[config.mk]
export PLATFORM = ihp-sg13g2
export DESIGN_NAME = usb_rx_decoder
export DESIGN_NICKNAME = d
export VERILOG_FILES = /design/src/rtl/usb_rx_decoder.sv
export SDC_FILE = /design/constraint.sdc
export NUM_CORES = 1
export LEC_CHECK = 0
export BUFFER_PORTS_ARGS = -buffer_cell sg13g2_buf_4
export CELL_PAD_IN_SITES_DETAIL_PLACEMENT = 2
export CELL_PAD_IN_SITES_GLOBAL_PLACEMENT = 2
export CORE_MARGIN = 24
export CORE_UTILIZATION = 35
export DETAILED_ROUTE_END_ITERATION = 6
export PLACE_DENSITY = 0.75
export SLEW_MARGIN = 20
export SYNTH_ARGS = -nofsm -noshare
export SYNTH_HDL_FRONTEND = slang
export SYNTH_SLANG_ARGS = --single-unit
[constraint.sdc]
create_clock -name clock_480 -period 2 [get_ports clock_480]
set_input_delay 0.4 -clock clock_480 [delete_from_list [all_inputs] [get_ports clock_480]]
set_output_delay 0.4 -clock clock_480 [all_outputs]
set_load 0.005 [all_outputs]
[src/rtl/usb_rx_decoder.sv]
// usb_rx_decoder: receive-side bit decoder for a USB 2.0 HS PHY.
// NRZI-decodes the recovered bit stream, detects SYNC, removes stuffed bits,
// assembles bytes LSB-first and frames packets. The HS EOP is detected as a
// bit-stuff violation. A packet is also aborted on a long bit_valid gap.
//
// Ports:
//   clock_480     - 480 MHz receive clock
//   reset_n       - asynchronous active-low reset
//   bit_in        - recovered NRZI line bit
//   bit_valid     - bit_in carries a new bit this cycle
//   rx_active     - high from SYNC detection until the packet ends
//   rx_data       - last assembled byte (bit 0 = first bit received)
//   rx_valid      - one-cycle strobe: rx_data holds a new byte
//   rx_eop        - one-cycle strobe: the packet has terminated
//   rx_error      - one-cycle strobe with rx_eop: abnormal termination
//   rx_byte_count - bytes in the current/last packet, saturating at 2047
//                   (present only when USB_RX_BYTE_COUNT_EN is defined)
//
// Optional feature macro: USB_RX_BYTE_COUNT_EN.
module usb_rx_decoder #(
    parameter int unsigned SYNC_MIN_ZEROS = 12,
    parameter int unsigned IDLE_TIMEOUT   = 16
) (
    input  logic        clock_480,
    input  logic        reset_n,
    input  logic        bit_in,
    input  logic        bit_valid,
    output logic        rx_active,
    output logic [7:0]  rx_data,
    output logic        rx_valid,
    output logic        rx_eop,
    output logic        rx_error
`ifdef USB_RX_BYTE_COUNT_EN
    ,
    output logic [10:0] rx_byte_count
`endif
);

    typedef enum logic [0:0] {StHunt, StData} state_e;

    state_e      state_q, state_d;
    logic        line_prev_q, line_prev_d;
    logic [4:0]  zero_cnt_q, zero_cnt_d;
    logic [2:0]  ones_cnt_q, ones_cnt_d;
    logic [2:0]  bit_cnt_q, bit_cnt_d;
    logic [7:0]  gap_cnt_q, gap_cnt_d;
    logic [6:0]  shift_q, shift_d;
    logic        rx_active_q, rx_active_d;
    logic [7:0]  rx_data_q, rx_data_d;
    logic        rx_valid_q, rx_valid_d;
    logic        rx_eop_q, rx_eop_d;
    logic        rx_error_q, rx_error_d;

    logic dec_bit;
    logic sync_hit, stuff_bit, eop_hit, data_bit, timeout;

    // NRZI: no transition decodes as 1.
    assign dec_bit = (bit_in == line_prev_q);

    // State register.
    always_ff @(posedge clock_480 or negedge reset_n) begin
        if (!reset_n) begin
            state_q <= StHunt;
        end else begin
            state_q <= state_d;
        end
    end

    // Next-state logic and per-cycle event decode.
    always_comb begin
        state_d   = state_q;
        sync_hit  = 1'b0;
        stuff_bit = 1'b0;
        eop_hit   = 1'b0;
        data_bit  = 1'b0;
        timeout   = 1'b0;
        case (state_q)
            StHunt: begin
                if (bit_valid && dec_bit && (32'(zero_cnt_q) >= SYNC_MIN_ZEROS)) begin
                    sync_hit = 1'b1;
                    state_d  = StData;
                end
            end
            StData: begin
                if (bit_valid) begin
                    if (ones_cnt_q == 3'd6) begin
                        // Seventh 1 in a row is illegal: that is the HS EOP.
                        if (dec_bit) begin
                            eop_hit = 1'b1;
                            state_d = StHunt;
                        end else begin
                            stuff_bit = 1'b1;
                        end
                    end else begin
                        data_bit = 1'b1;
                    end
                end else if (32'(gap_cnt_q) + 32'd1 >= IDLE_TIMEOUT) begin
                    timeout = 1'b1;
                    state_d = StHunt;
                end
            end
            default: state_d = StHunt;
        endcase
    end

    // Datapath and registered-output next values.
    always_comb begin
        line_prev_d = bit_valid ? bit_in : line_prev_q;
        zero_cnt_d  = zero_cnt_q;
        ones_cnt_d  = ones_cnt_q;
        bit_cnt_d   = bit_cnt_q;
        gap_cnt_d   = gap_cnt_q;
        shift_d     = shift_q;
        rx_active_d = rx_active_q;
        rx_data_d   = rx_data_q;
        rx_valid_d  = 1'b0;
        rx_eop_d    = 1'b0;
        rx_error_d  = 1'b0;

        if (state_q == StHunt) begin
            if (bit_valid) begin
                if (dec_bit) begin
                    zero_cnt_d = 5'd0;
                end else if (zero_cnt_q != 5'd31) begin
                    zero_cnt_d = zero_cnt_q + 5'd1;
                end
            end
            if (sync_hit) begin
                rx_active_d = 1'b1;
                bit_cnt_d   = 3'd0;
                ones_cnt_d  = 3'd1;  // the SYNC-terminating 1 counts toward stuffing
                gap_cnt_d   = 8'd0;
            end
        end else begin
            gap_cnt_d = bit_valid ? 8'd0 : gap_cnt_q + 8'd1;
            if (stuff_bit) begin
                ones_cnt_d = 3'd0;
            end
            if (data_bit) begin
                // Shift right so the first bit ends up at bit 0.
                shift_d    = {dec_bit, shift_q[6:1]};
                ones_cnt_d = dec_bit ? ones_cnt_q + 3'd1 : 3'd0;
                bit_cnt_d  = bit_cnt_q + 3'd1;
                if (bit_cnt_q == 3'd7) begin
                    rx_data_d  = {dec_bit, shift_q};
                    rx_valid_d = 1'b1;
                end
            end
            if (eop_hit || timeout) begin
                rx_eop_d    = 1'b1;
                // A clean EOP byte (0xFE) leaves exactly 7 bits pending.
                rx_error_d  = timeout || (bit_cnt_q != 3'd7);
                rx_active_d = 1'b0;
                bit_cnt_d   = 3'd0;
                ones_cnt_d  = 3'd0;
                gap_cnt_d   = 8'd0;
            end
        end
    end

    always_ff @(posedge clock_480 or negedge reset_n) begin
        if (!reset_n) begin
            line_prev_q <= 1'b0;
            zero_cnt_q  <= 5'd0;
            ones_cnt_q  <= 3'd0;
            bit_cnt_q   <= 3'd0;
            gap_cnt_q   <= 8'd0;
            shift_q     <= 7'd0;
            rx_active_q <= 1'b0;
            rx_data_q   <= 8'h00;
            rx_valid_q  <= 1'b0;
            rx_eop_q    <= 1'b0;
            rx_error_q  <= 1'b0;
        end else begin
            line_prev_q <= line_prev_d;
            zero_cnt_q  <= zero_cnt_d;
            ones_cnt_q  <= ones_cnt_d;
            bit_cnt_q   <= bit_cnt_d;
            gap_cnt_q   <= gap_cnt_d;
            shift_q     <= shift_d;
            rx_active_q <= rx_active_d;
            rx_data_q   <= rx_data_d;
            rx_valid_q  <= rx_valid_d;
            rx_eop_q    <= rx_eop_d;
            rx_error_q  <= rx_error_d;
        end
    end

    assign rx_active = rx_active_q;
    assign rx_data   = rx_data_q;
    assign rx_valid  = rx_valid_q;
    assign rx_eop    = rx_eop_q;
    assign rx_error  = rx_error_q;

`ifdef USB_RX_BYTE_COUNT_EN
    logic [10:0] byte_cnt_q, byte_cnt_d;

    always_comb begin
        byte_cnt_d = byte_cnt_q;
        if (sync_hit) begin
            byte_cnt_d = 11'd0;
        end else if (rx_valid_d && (byte_cnt_q != 11'h7FF)) begin
            byte_cnt_d = byte_cnt_q + 11'd1;
        end
    end

    always_ff @(posedge clock_480 or negedge reset_n) begin
        if (!reset_n) begin
            byte_cnt_q <= 11'd0;
        end else begin
            byte_cnt_q <= byte_cnt_d;
        end
    end

    assign rx_byte_count = byte_cnt_q;
`endif

endmodule

==> results of run 1 <==
logic make-up after synthesis:
kind of cell           synth area share, %
AND/OR/NAND/NOR                      12.90
buffers and inverters                3.906
AO/OA/AOI/OAI                        9.790
flip-flops                           60.26
multiplexers                         10.66
XOR/XNOR                             2.480
per-layer routing:
| metal | part of all wire (%) | vias up | GRT usage (%) |
|---|---|---|---|
| Metal5 | 0 | - | 0 |
| Metal4 | 1.3 | 0 | 0.1894 |
| Metal2 | 56 | 548 | 10.63 |
| Metal3 | 43 | 8 | 6.221 |
| Metal1 | - | 600 | - |
cells in the final DEF, fill, tap and decap left out, types with 5 or more instances in the layout:
cell type	synthesis	layout
a22oi_1	5	5
inv_1	11	15
mux2_1	15	15
dfrbpq_1	36	36
buf_4	1	24
nand3_1	9	9
a21oi_1	8	8
nand2_1	9	9
o21ai_1	12	12
buf_1	1	11
sequential cells by signal, summed over array words and instances (netlist names):
signal       cells
rx_error         1
zero_cnt_q       5
ones_cnt_q       3
rx_active        1
rx_valid         1
bit_cnt_q        3
rx_data          8
state_q          1
rx_eop           1
line_prev_q      1
gap_cnt_q        4
shift_q          7
metrics by stage:
| stage | cells | hold WS, ns | util (%) |
|---|---|---|---|
| 2_1_floorplan | 143 | 0.2718 | - |
| 3_3_place_gp | 165 | 0.2901 | 39.98 |
| 3_5_place_dp | 165 | 0.3042 | 39.98 |
| 4_1_cts | 178 | 0.3162 | 41.90 |
| 5_1_grt | 178 | 0.3340 | 41.90 |
| 6_report | 178 | 0.3108 | 41.90 |
final cells by class:
| class | count | area [µm²] |
|---|---|---|
| multi-input combinational | 92 | 1049 |
| fill | 523 | 4607 |
| sequential | 36 | 1764 |
| clock inverter | 4 | 21.77 |
| inverter | 11 | 59.88 |
| timing repair buffer | 26 | 297.6 |
| clock buffer | 9 | 130.6 |
path summary, 6_finish.rpt:
check                           start             to  depth (start not counted)
max                           state_q  ones_cnt_q[2]                          6
min                        shift_q[6]     shift_q[6]                          2
max reg2reg                   state_q  ones_cnt_q[2]                          6
min reg2reg                shift_q[6]     shift_q[6]                          2
max in group asynchronous     reset_n     shift_q[6]                          2
min in group asynchronous     reset_n       rx_valid                          1
worst max-delay path, cell delays in order (launching register included):
cell and delay (ns):
dfrbpq_1 0.18, buf_1 0.15, nor2b_1 0.18, nand4_1 0.23, a22oi_1 0.25, o21ai_1 0.10
a21o_1 0.13
report_power, final:
group | total, mW | internal, mW | switching (mW)
Clock | 0.347 | 0.171 | 0.176
Combinational | 0.441 | 0.240 | 0.200
Sequential | 1.45 | 1.31 | 0.133
Total | 2.23 | 1.72 | 0.510
==> results.ini, run 1 <==
[run_status]
outcome = finished clean

[final_layout]
area_growth_pct = 13.52
antenna_cells = 0
final_area_um2 = 3322
fin_nets = 180
drive_above_1_share_pct = 15.17

[cts]
cts_resized = 0
clock_sinks = 36
cts_setup_buffers = 0
cts_hold_buf = 0
clock_latency_ns = 0.23
cts_root_buffer = buf_4
clk_pin_slew_worst_paths_ns = 0.04
cts_buffer_depth = 2
cts-htree-levels = 3
cts_buffers = 9
cts_tree = built

[timing]
hold_viol_final = 0
setup_slack_ns = 0.6751
fin_setup_tns_ns = 0
finalCriticalPeriod_ns = 1.325
relSlewSlack_pct = 89.89
clock_skew_ns = 0.005665
drv_fanout = 0
period_share_pct = 66.24
fmax_mhz = 754.8
setup_viol = 0
rsz0062_at_grt = no
slew_viol_final = 0
tightestPinTransition_ns = 0.2535

[power]
p_total_mw = 2.234
powerDensity_nw_per_um2 = 672.3
ir_worst_vdd_uv = 6747
p_leak_nw = 298.8

[floorplanning]
io_pins = 16
start_util_pct = 36.91
placementRows = 23
dieArea_um2 = 19440
dieHeight_um = 139.4
core_um2 = 7929
nWellTaps = 0
die_x_um = 139.4

[synthesis]
yosysUniqueCellTypes = 26
synth_common_cells = dfrbpq_1 (36), mux2_1 (15), o21ai_1 (12), inv_1 (11)
syn_nets = 147
synth_area_leaders = dfrbpq_1 (60%), mux2_1 (9.3%), o21ai_1 (3.7%), nand3_1 (2.8%), a21oi_1 (2.5%)
yosys_warnings = 1
syn_avg_cell_area_um2 = 20.47
synthesis.area_um2 = 2927
yosysSeqAreaShare_pct = 60.26
syn_inst = 143
synth-main-ff-cell = dfrbpq_1
synth_most_common_cell = dfrbpq_1
ys_seq_elements = 36
synth_area_leader_cell = dfrbpq_1
synth.top_cell.area_share_pct = 60.26

[drt]
routedWlPerCell_um = 29.06
route.layer.metal2.wl_um = 2887
dr.pass1.iters = 4
final_antenna_net_count = 0
vias = 1156
drc = 0
drt-initial-drc-count = 53
drt_wl_total_um = 5173
wl_metal4_um = 65
viasPerCell = 6.494
route.metal3.wl_um = 2220

[place]
gp_congestion = 0.4801
dpl_cell_area_um2 = 3170
io_buffers = 15
dp_hpwl_um = 3819
place_ws_ns = 0.4531

[worst_setup_path]
critPathMaxFanout = 8
crit_arrival_ns = 1.45
r2r_setup_slack_ns = 0.68
endpoint_kind = register
crit_required_ns = 2.12
startpoint_type = register
critPathKind = reg2reg

[run]
drv_cap = 0

[global_route]
grt_pass1_wl_um = 8661
track_usage_pct = 4.126
grt_pass1_vias = 1306
antenna_found_initial = 0
grt_max_degree = 9
grt_overflow = 0

[min_path]
min_path_type = reg2reg

(Power assumes the default switching activity.)
==> run 2, diff against run 1 <==
Settings changed: PLACE_DENSITY 0.75 to 0.78.
Clock period 2 ns to 1.2 ns, I/O delays scaled along.
==> run 2 against run 1 <==
Effect of this change: via count grew 2.9%; clock power grew 63%; setup slack got worse by 0.58 ns; flip-flop and latch count stayed put; largest power group unchanged.
==> results.ini, run 2 (same netlist as run 1, synthesis figures left out) <==
[worst_setup_path]
startpoint_type = register
crit_arrival_ns = 1.22
endpoint_kind = register
critPathKind = reg2reg
crit_required_ns = 1.31
critPathMaxFanout = 7
r2r_cells = 6

[place]
dpl_cell_area_um2 = 3231
gp_congestion = 0.4924
dp_hpwl_um = 4157
io_buffers = 15

[global_route]
grt_pass1_vias = 1299
track_usage_pct = 4.198
antenna_found_initial = 0
grt_pass1_wl_um = 8784
grt_max_degree = 9
grt_overflow = 0

[timing]
relSlewSlack_pct = 91.21
tightestPinTransition_ns = 0.2204
finalCriticalPeriod_ns = 1.104
period_share_pct = 91.98
rsz0062_at_grt = no
clock_skew_ns = 0.006250
fmax_mhz = 906.0
hold_viol_final = 0
fin_setup_tns_ns = 0
drv_fanout = 0
setup_viol = 0
slew_viol_final = 0

[final_layout]
area_growth_pct = 16.18
fin_nets = 189
drive_above_1_share_pct = 17.65
antenna_cells = 0
layout.cells.most_common = dfrbpq_1
final_area_um2 = 3400
final_cell_mix = dfrbpq_1 (35), buf_4 (24), buf_1 (16)
largest_reg_flops = 8

[floorplanning]
start_util_pct = 36.91
dieHeight_um = 139.4
die_x_um = 139.4
dieArea_um2 = 19440
io_pins = 16
placementRows = 23
nWellTaps = 0
core_um2 = 7929

[cts]
clock_sinks = 36
clock_latency_ns = 0.23
cts_hold_buf = 0
cts_buffers = 9
clk_pin_slew_worst_paths_ns = 0.04
cts_tree = built
cts_root_buffer = buf_4
cts-htree-levels = 3
cts_buffer_depth = 2

[min_path]
min_path_type = in2async

[drt]
final_antenna_net_count = 0
drt_wl_total_um = 5514
drt-initial-drc-count = 67
drc = 0
routedWlPerCell_um = 29.49
vias = 1190
dr.pass1.iters = 4
viasPerCell = 6.364

[power]
ir_worst_vdd_uv = 6828
p_leak_nw = 296.6
powerDensity_nw_per_um2 = 1110

[run]
drv_cap = 0

[run_status]
outcome = finished clean

## run 2: what timing repair did
item | in CTS | in global routing
setup buffers | 0 | 1
hold endpoints to repair | 0 | 0
setup endpoints to repair | 0 | 5
gates resized for setup | 0 | 3
## run 2: power by group
part	switching (mW)	total, mW	internal (mW)
Sequential	0.235	2.43	2.19
Combinational	0.352	0.781	0.429
Clock	0.282	0.566	0.284
## run 2: final timing paths
check | startpoint | endpoint | slack, ns
max | state_q | rx_data[7] | 0.1
min | reset_n | ones_cnt_q[2] | 0.21
max reg2reg | state_q | rx_data[7] | 0.1
min reg2reg | shift_q[6] | shift_q[6] | 0.30
max in group asynchronous | reset_n | rx_data[6] | 0.70
min in group clock_480 | bit_in | line_prev_q | 0.23
## run 2: layout make-up
type,count,area (µm²)
fill,511,4529
clock inverter,4,21.77
timing repair buffer,35,370.1
multi-input combinational,92,1052
inverter,11,59.88
clock buffer,9,130.6
sequential,36,1765
## run 2: metrics by stage
stage                     util, %  hold WS (ns)  worst slack [ns]  total power [mW]  cells
after floorplan                 -        0.2718            0.1154             2.869    143
after global placement      40.76        0.2873           0.07936             3.130    173
after detailed placement    40.76        0.2936          0.004862             3.216    173
after CTS                   42.68        0.2098           0.01700             3.795    186
after global routing        42.88        0.1983           0.01460             3.989    187
final                       42.88        0.2127           0.09628             3.774    187
## run 2: worst max-delay path: stages (launching register included)
cell	delay [ns]
dfrbpq_1	0.24
nand2_1	0.11
nand2b_1	0.12
inv_1	0.06
nand4_1	0.13
buf_2	0.16
mux2_2	0.16
## run 2: routing by layer
| metal | vias to the layer above | global-route usage [%] | wire length [µm] |
|---|---|---|---|
| Metal1 | 622 | - | - |
| Metal2 | 557 | 11.29 | 3149 |
| Metal3 | 11 | 6.112 | 2315 |
| Metal4 | 0 | 0 | 50 |
| Metal5 | - | 0 | 0 |
==> run 3, diff against run 2 <==
Settings changed: CTS_BUF_LIST set to sg13g2_buf_8, SKIP_CTS_REPAIR_TIMING set to 1, SLEW_MARGIN 20 to unset.
==> run 3 against run 2 <==
Effect of this change: non-clock buffer count unchanged; utilization up 0.98 points; clock power up 57%; flip-flop and latch count unchanged; sequential power about the same; setup slack better by 0.012 ns; fmax up 1.1%; routed wire length down 0.89%; largest power group unchanged.
==> results.ini, run 3 (same netlist as run 1, synthesis figures left out) <==
[drt]
routedWlPerCell_um = 29.22
drc = 0
final_antenna_net_count = 0
route.metal3.wl_um = 2346
route.layer.metal2.wl_um = 3038
wl_metal4_um = 81
drt_wl_total_um = 5465
drt-initial-drc-count = 55
viasPerCell = 6.465
vias = 1209
dr.pass1.iters = 4

[timing]
clock_skew_ns = 0.003885
period_share_pct = 90.94
slew_viol_final = 0
fin_setup_tns_ns = 0
rsz0062_at_grt = no
setup_slack_ns = 0.1087
finalCriticalPeriod_ns = 1.091
tightestPinTransition_ns = 0.2166
fmax_mhz = 916.3
hold_viol_final = 0
setup_viol = 0
relSlewSlack_pct = 91.36
drv_fanout = 0

[final_layout]
area_growth_pct = 18.85
multi_input_area_um2 = 1052
drive_above_1_share_pct = 16.58
layout.cells.most_common = dfrbpq_1
final_cell_mix = dfrbpq_1 (36), buf_1 (17), inv_1 (15), mux2_1 (15), buf_4 (15)
nFillCells = 508
fin_nets = 189
final_area_um2 = 3478
seq_area_um2 = 1764
largest_reg_flops = 8
antenna_cells = 0

[cts]
clk_pin_slew_worst_paths_ns = 0.03
cts-htree-levels = 3
cts_buffers = 9
clock_latency_ns = 0.17
cts_root_buffer = buf_8
cts_tree = built
clock_sinks = 36
cts_buffer_depth = 2

[worst_setup_path]
r2r_cells = 6
critPathMaxFanout = 7
reg2reg_from = state_q
crit_arrival_ns = 1.14
worstPathCellList = nand2_1 > nand2b_1 > inv_1 > nand4_1 > buf_2 > mux2_2
critPathKind = reg2reg
max_stage_delay_ns = 0.23
reg2reg_to = rx_data[7]
r2r_setup_slack_ns = 0.11
crit_required_ns = 1.25
startpoint_type = register
endpoint_kind = register
slowest_stage = dfrbpq_1

[power]
p_total_mw = 4.087
pwr-share-seq_pct = 59.4
ir_worst_vdd_uv = 6072
p_comb_share_pct = 18.9
switching_power_uw = 908.1
clock_power_share_pct = 21.7
powerDensity_nw_per_um2 = 1175
p_leak_nw = 294.1
power_switching_share_pct = 22.22
internal_power_mw = 3.179

[global_route]
grt_overflow = 0
grt_max_degree = 9
track_usage_pct = 4.168
antenna_found_initial = 0
grt_pass1_wl_um = 8762
grt_pass1_vias = 1296

[floorplanning]
die_x_um = 139.4
placementRows = 23
io_pins = 16
nWellTaps = 0
dieArea_um2 = 19440
core_um2 = 7929
start_util_pct = 36.91
dieHeight_um = 139.4

[place]
place_ws_ns = 0.004862
gp_congestion = 0.4924
dp_hpwl_um = 4157
dpl_cell_area_um2 = 3231
io_buffers = 15

[run]
drv_cap = 0

[min_path]
min_path_type = in2async

[run_status]
outcome = finished clean

run 3: worst max-delay path, delay by kind of cell, from the launching register on:
| kind | cells | cell delay (ns) |
|---|---|---|
| buffers and inverters | 2 | 0.22 |
| flip-flops | 1 | 0.23 |
| multiplexers | 1 | 0.16 |
| AND/OR/NAND/NOR | 3 | 0.36 |
run 3: final cells by class:
type | count | area share, %
clock buffer | 9 | 6.103
clock inverter | 4 | 0.6260
inverter | 11 | 1.721
multi-input combinational | 92 | 30.26
sequential | 36 | 50.70
timing repair buffer | 35 | 10.59
run 3: metal layers:
layer	GRT usage, %	part of all wire (%)	up-vias
Metal5	0	0	-
Metal4	0	1.5	0
Metal3	6.420	43	17
Metal2	10.75	56	571
Metal1	-	-	621
run 3: how the worst max path moves through the flow:
| stage | startpoint | cells past startpoint | endpoint |
|---|---|---|---|
| floorplan | bit_in | 5 | ones_cnt_q[0] |
| global placement | bit_valid | 5 | ones_cnt_q[0] |
| detailed placement | bit_in | 6 | ones_cnt_q[2] |
| CTS | state_q | 5 | ones_cnt_q[2] |
| global route | state_q | 5 | ones_cnt_q[2] |
| finish | state_q | 6 | rx_data[7] |
run 3: power by group through the flow:
stage               Sequential [mW]  Combinational (mW)  Clock (mW)
global placement               2.41               0.716           0
CTS                            2.44               0.775       0.908
floorplan                      2.36               0.506           0
global route                   2.48               0.870       0.956
detailed placement             2.45               0.769           0
finish                         2.43               0.773       0.886
run 3: per-stage QoR:
stage               hold WS (ns)  instances  util [%]
global placement          0.2873        173     40.76
finish                    0.2757        187     43.87
detailed placement        0.2936        173     40.76
global route              0.2626        187     43.87
CTS                       0.2727        186     43.71
floorplan                 0.2718        143         -
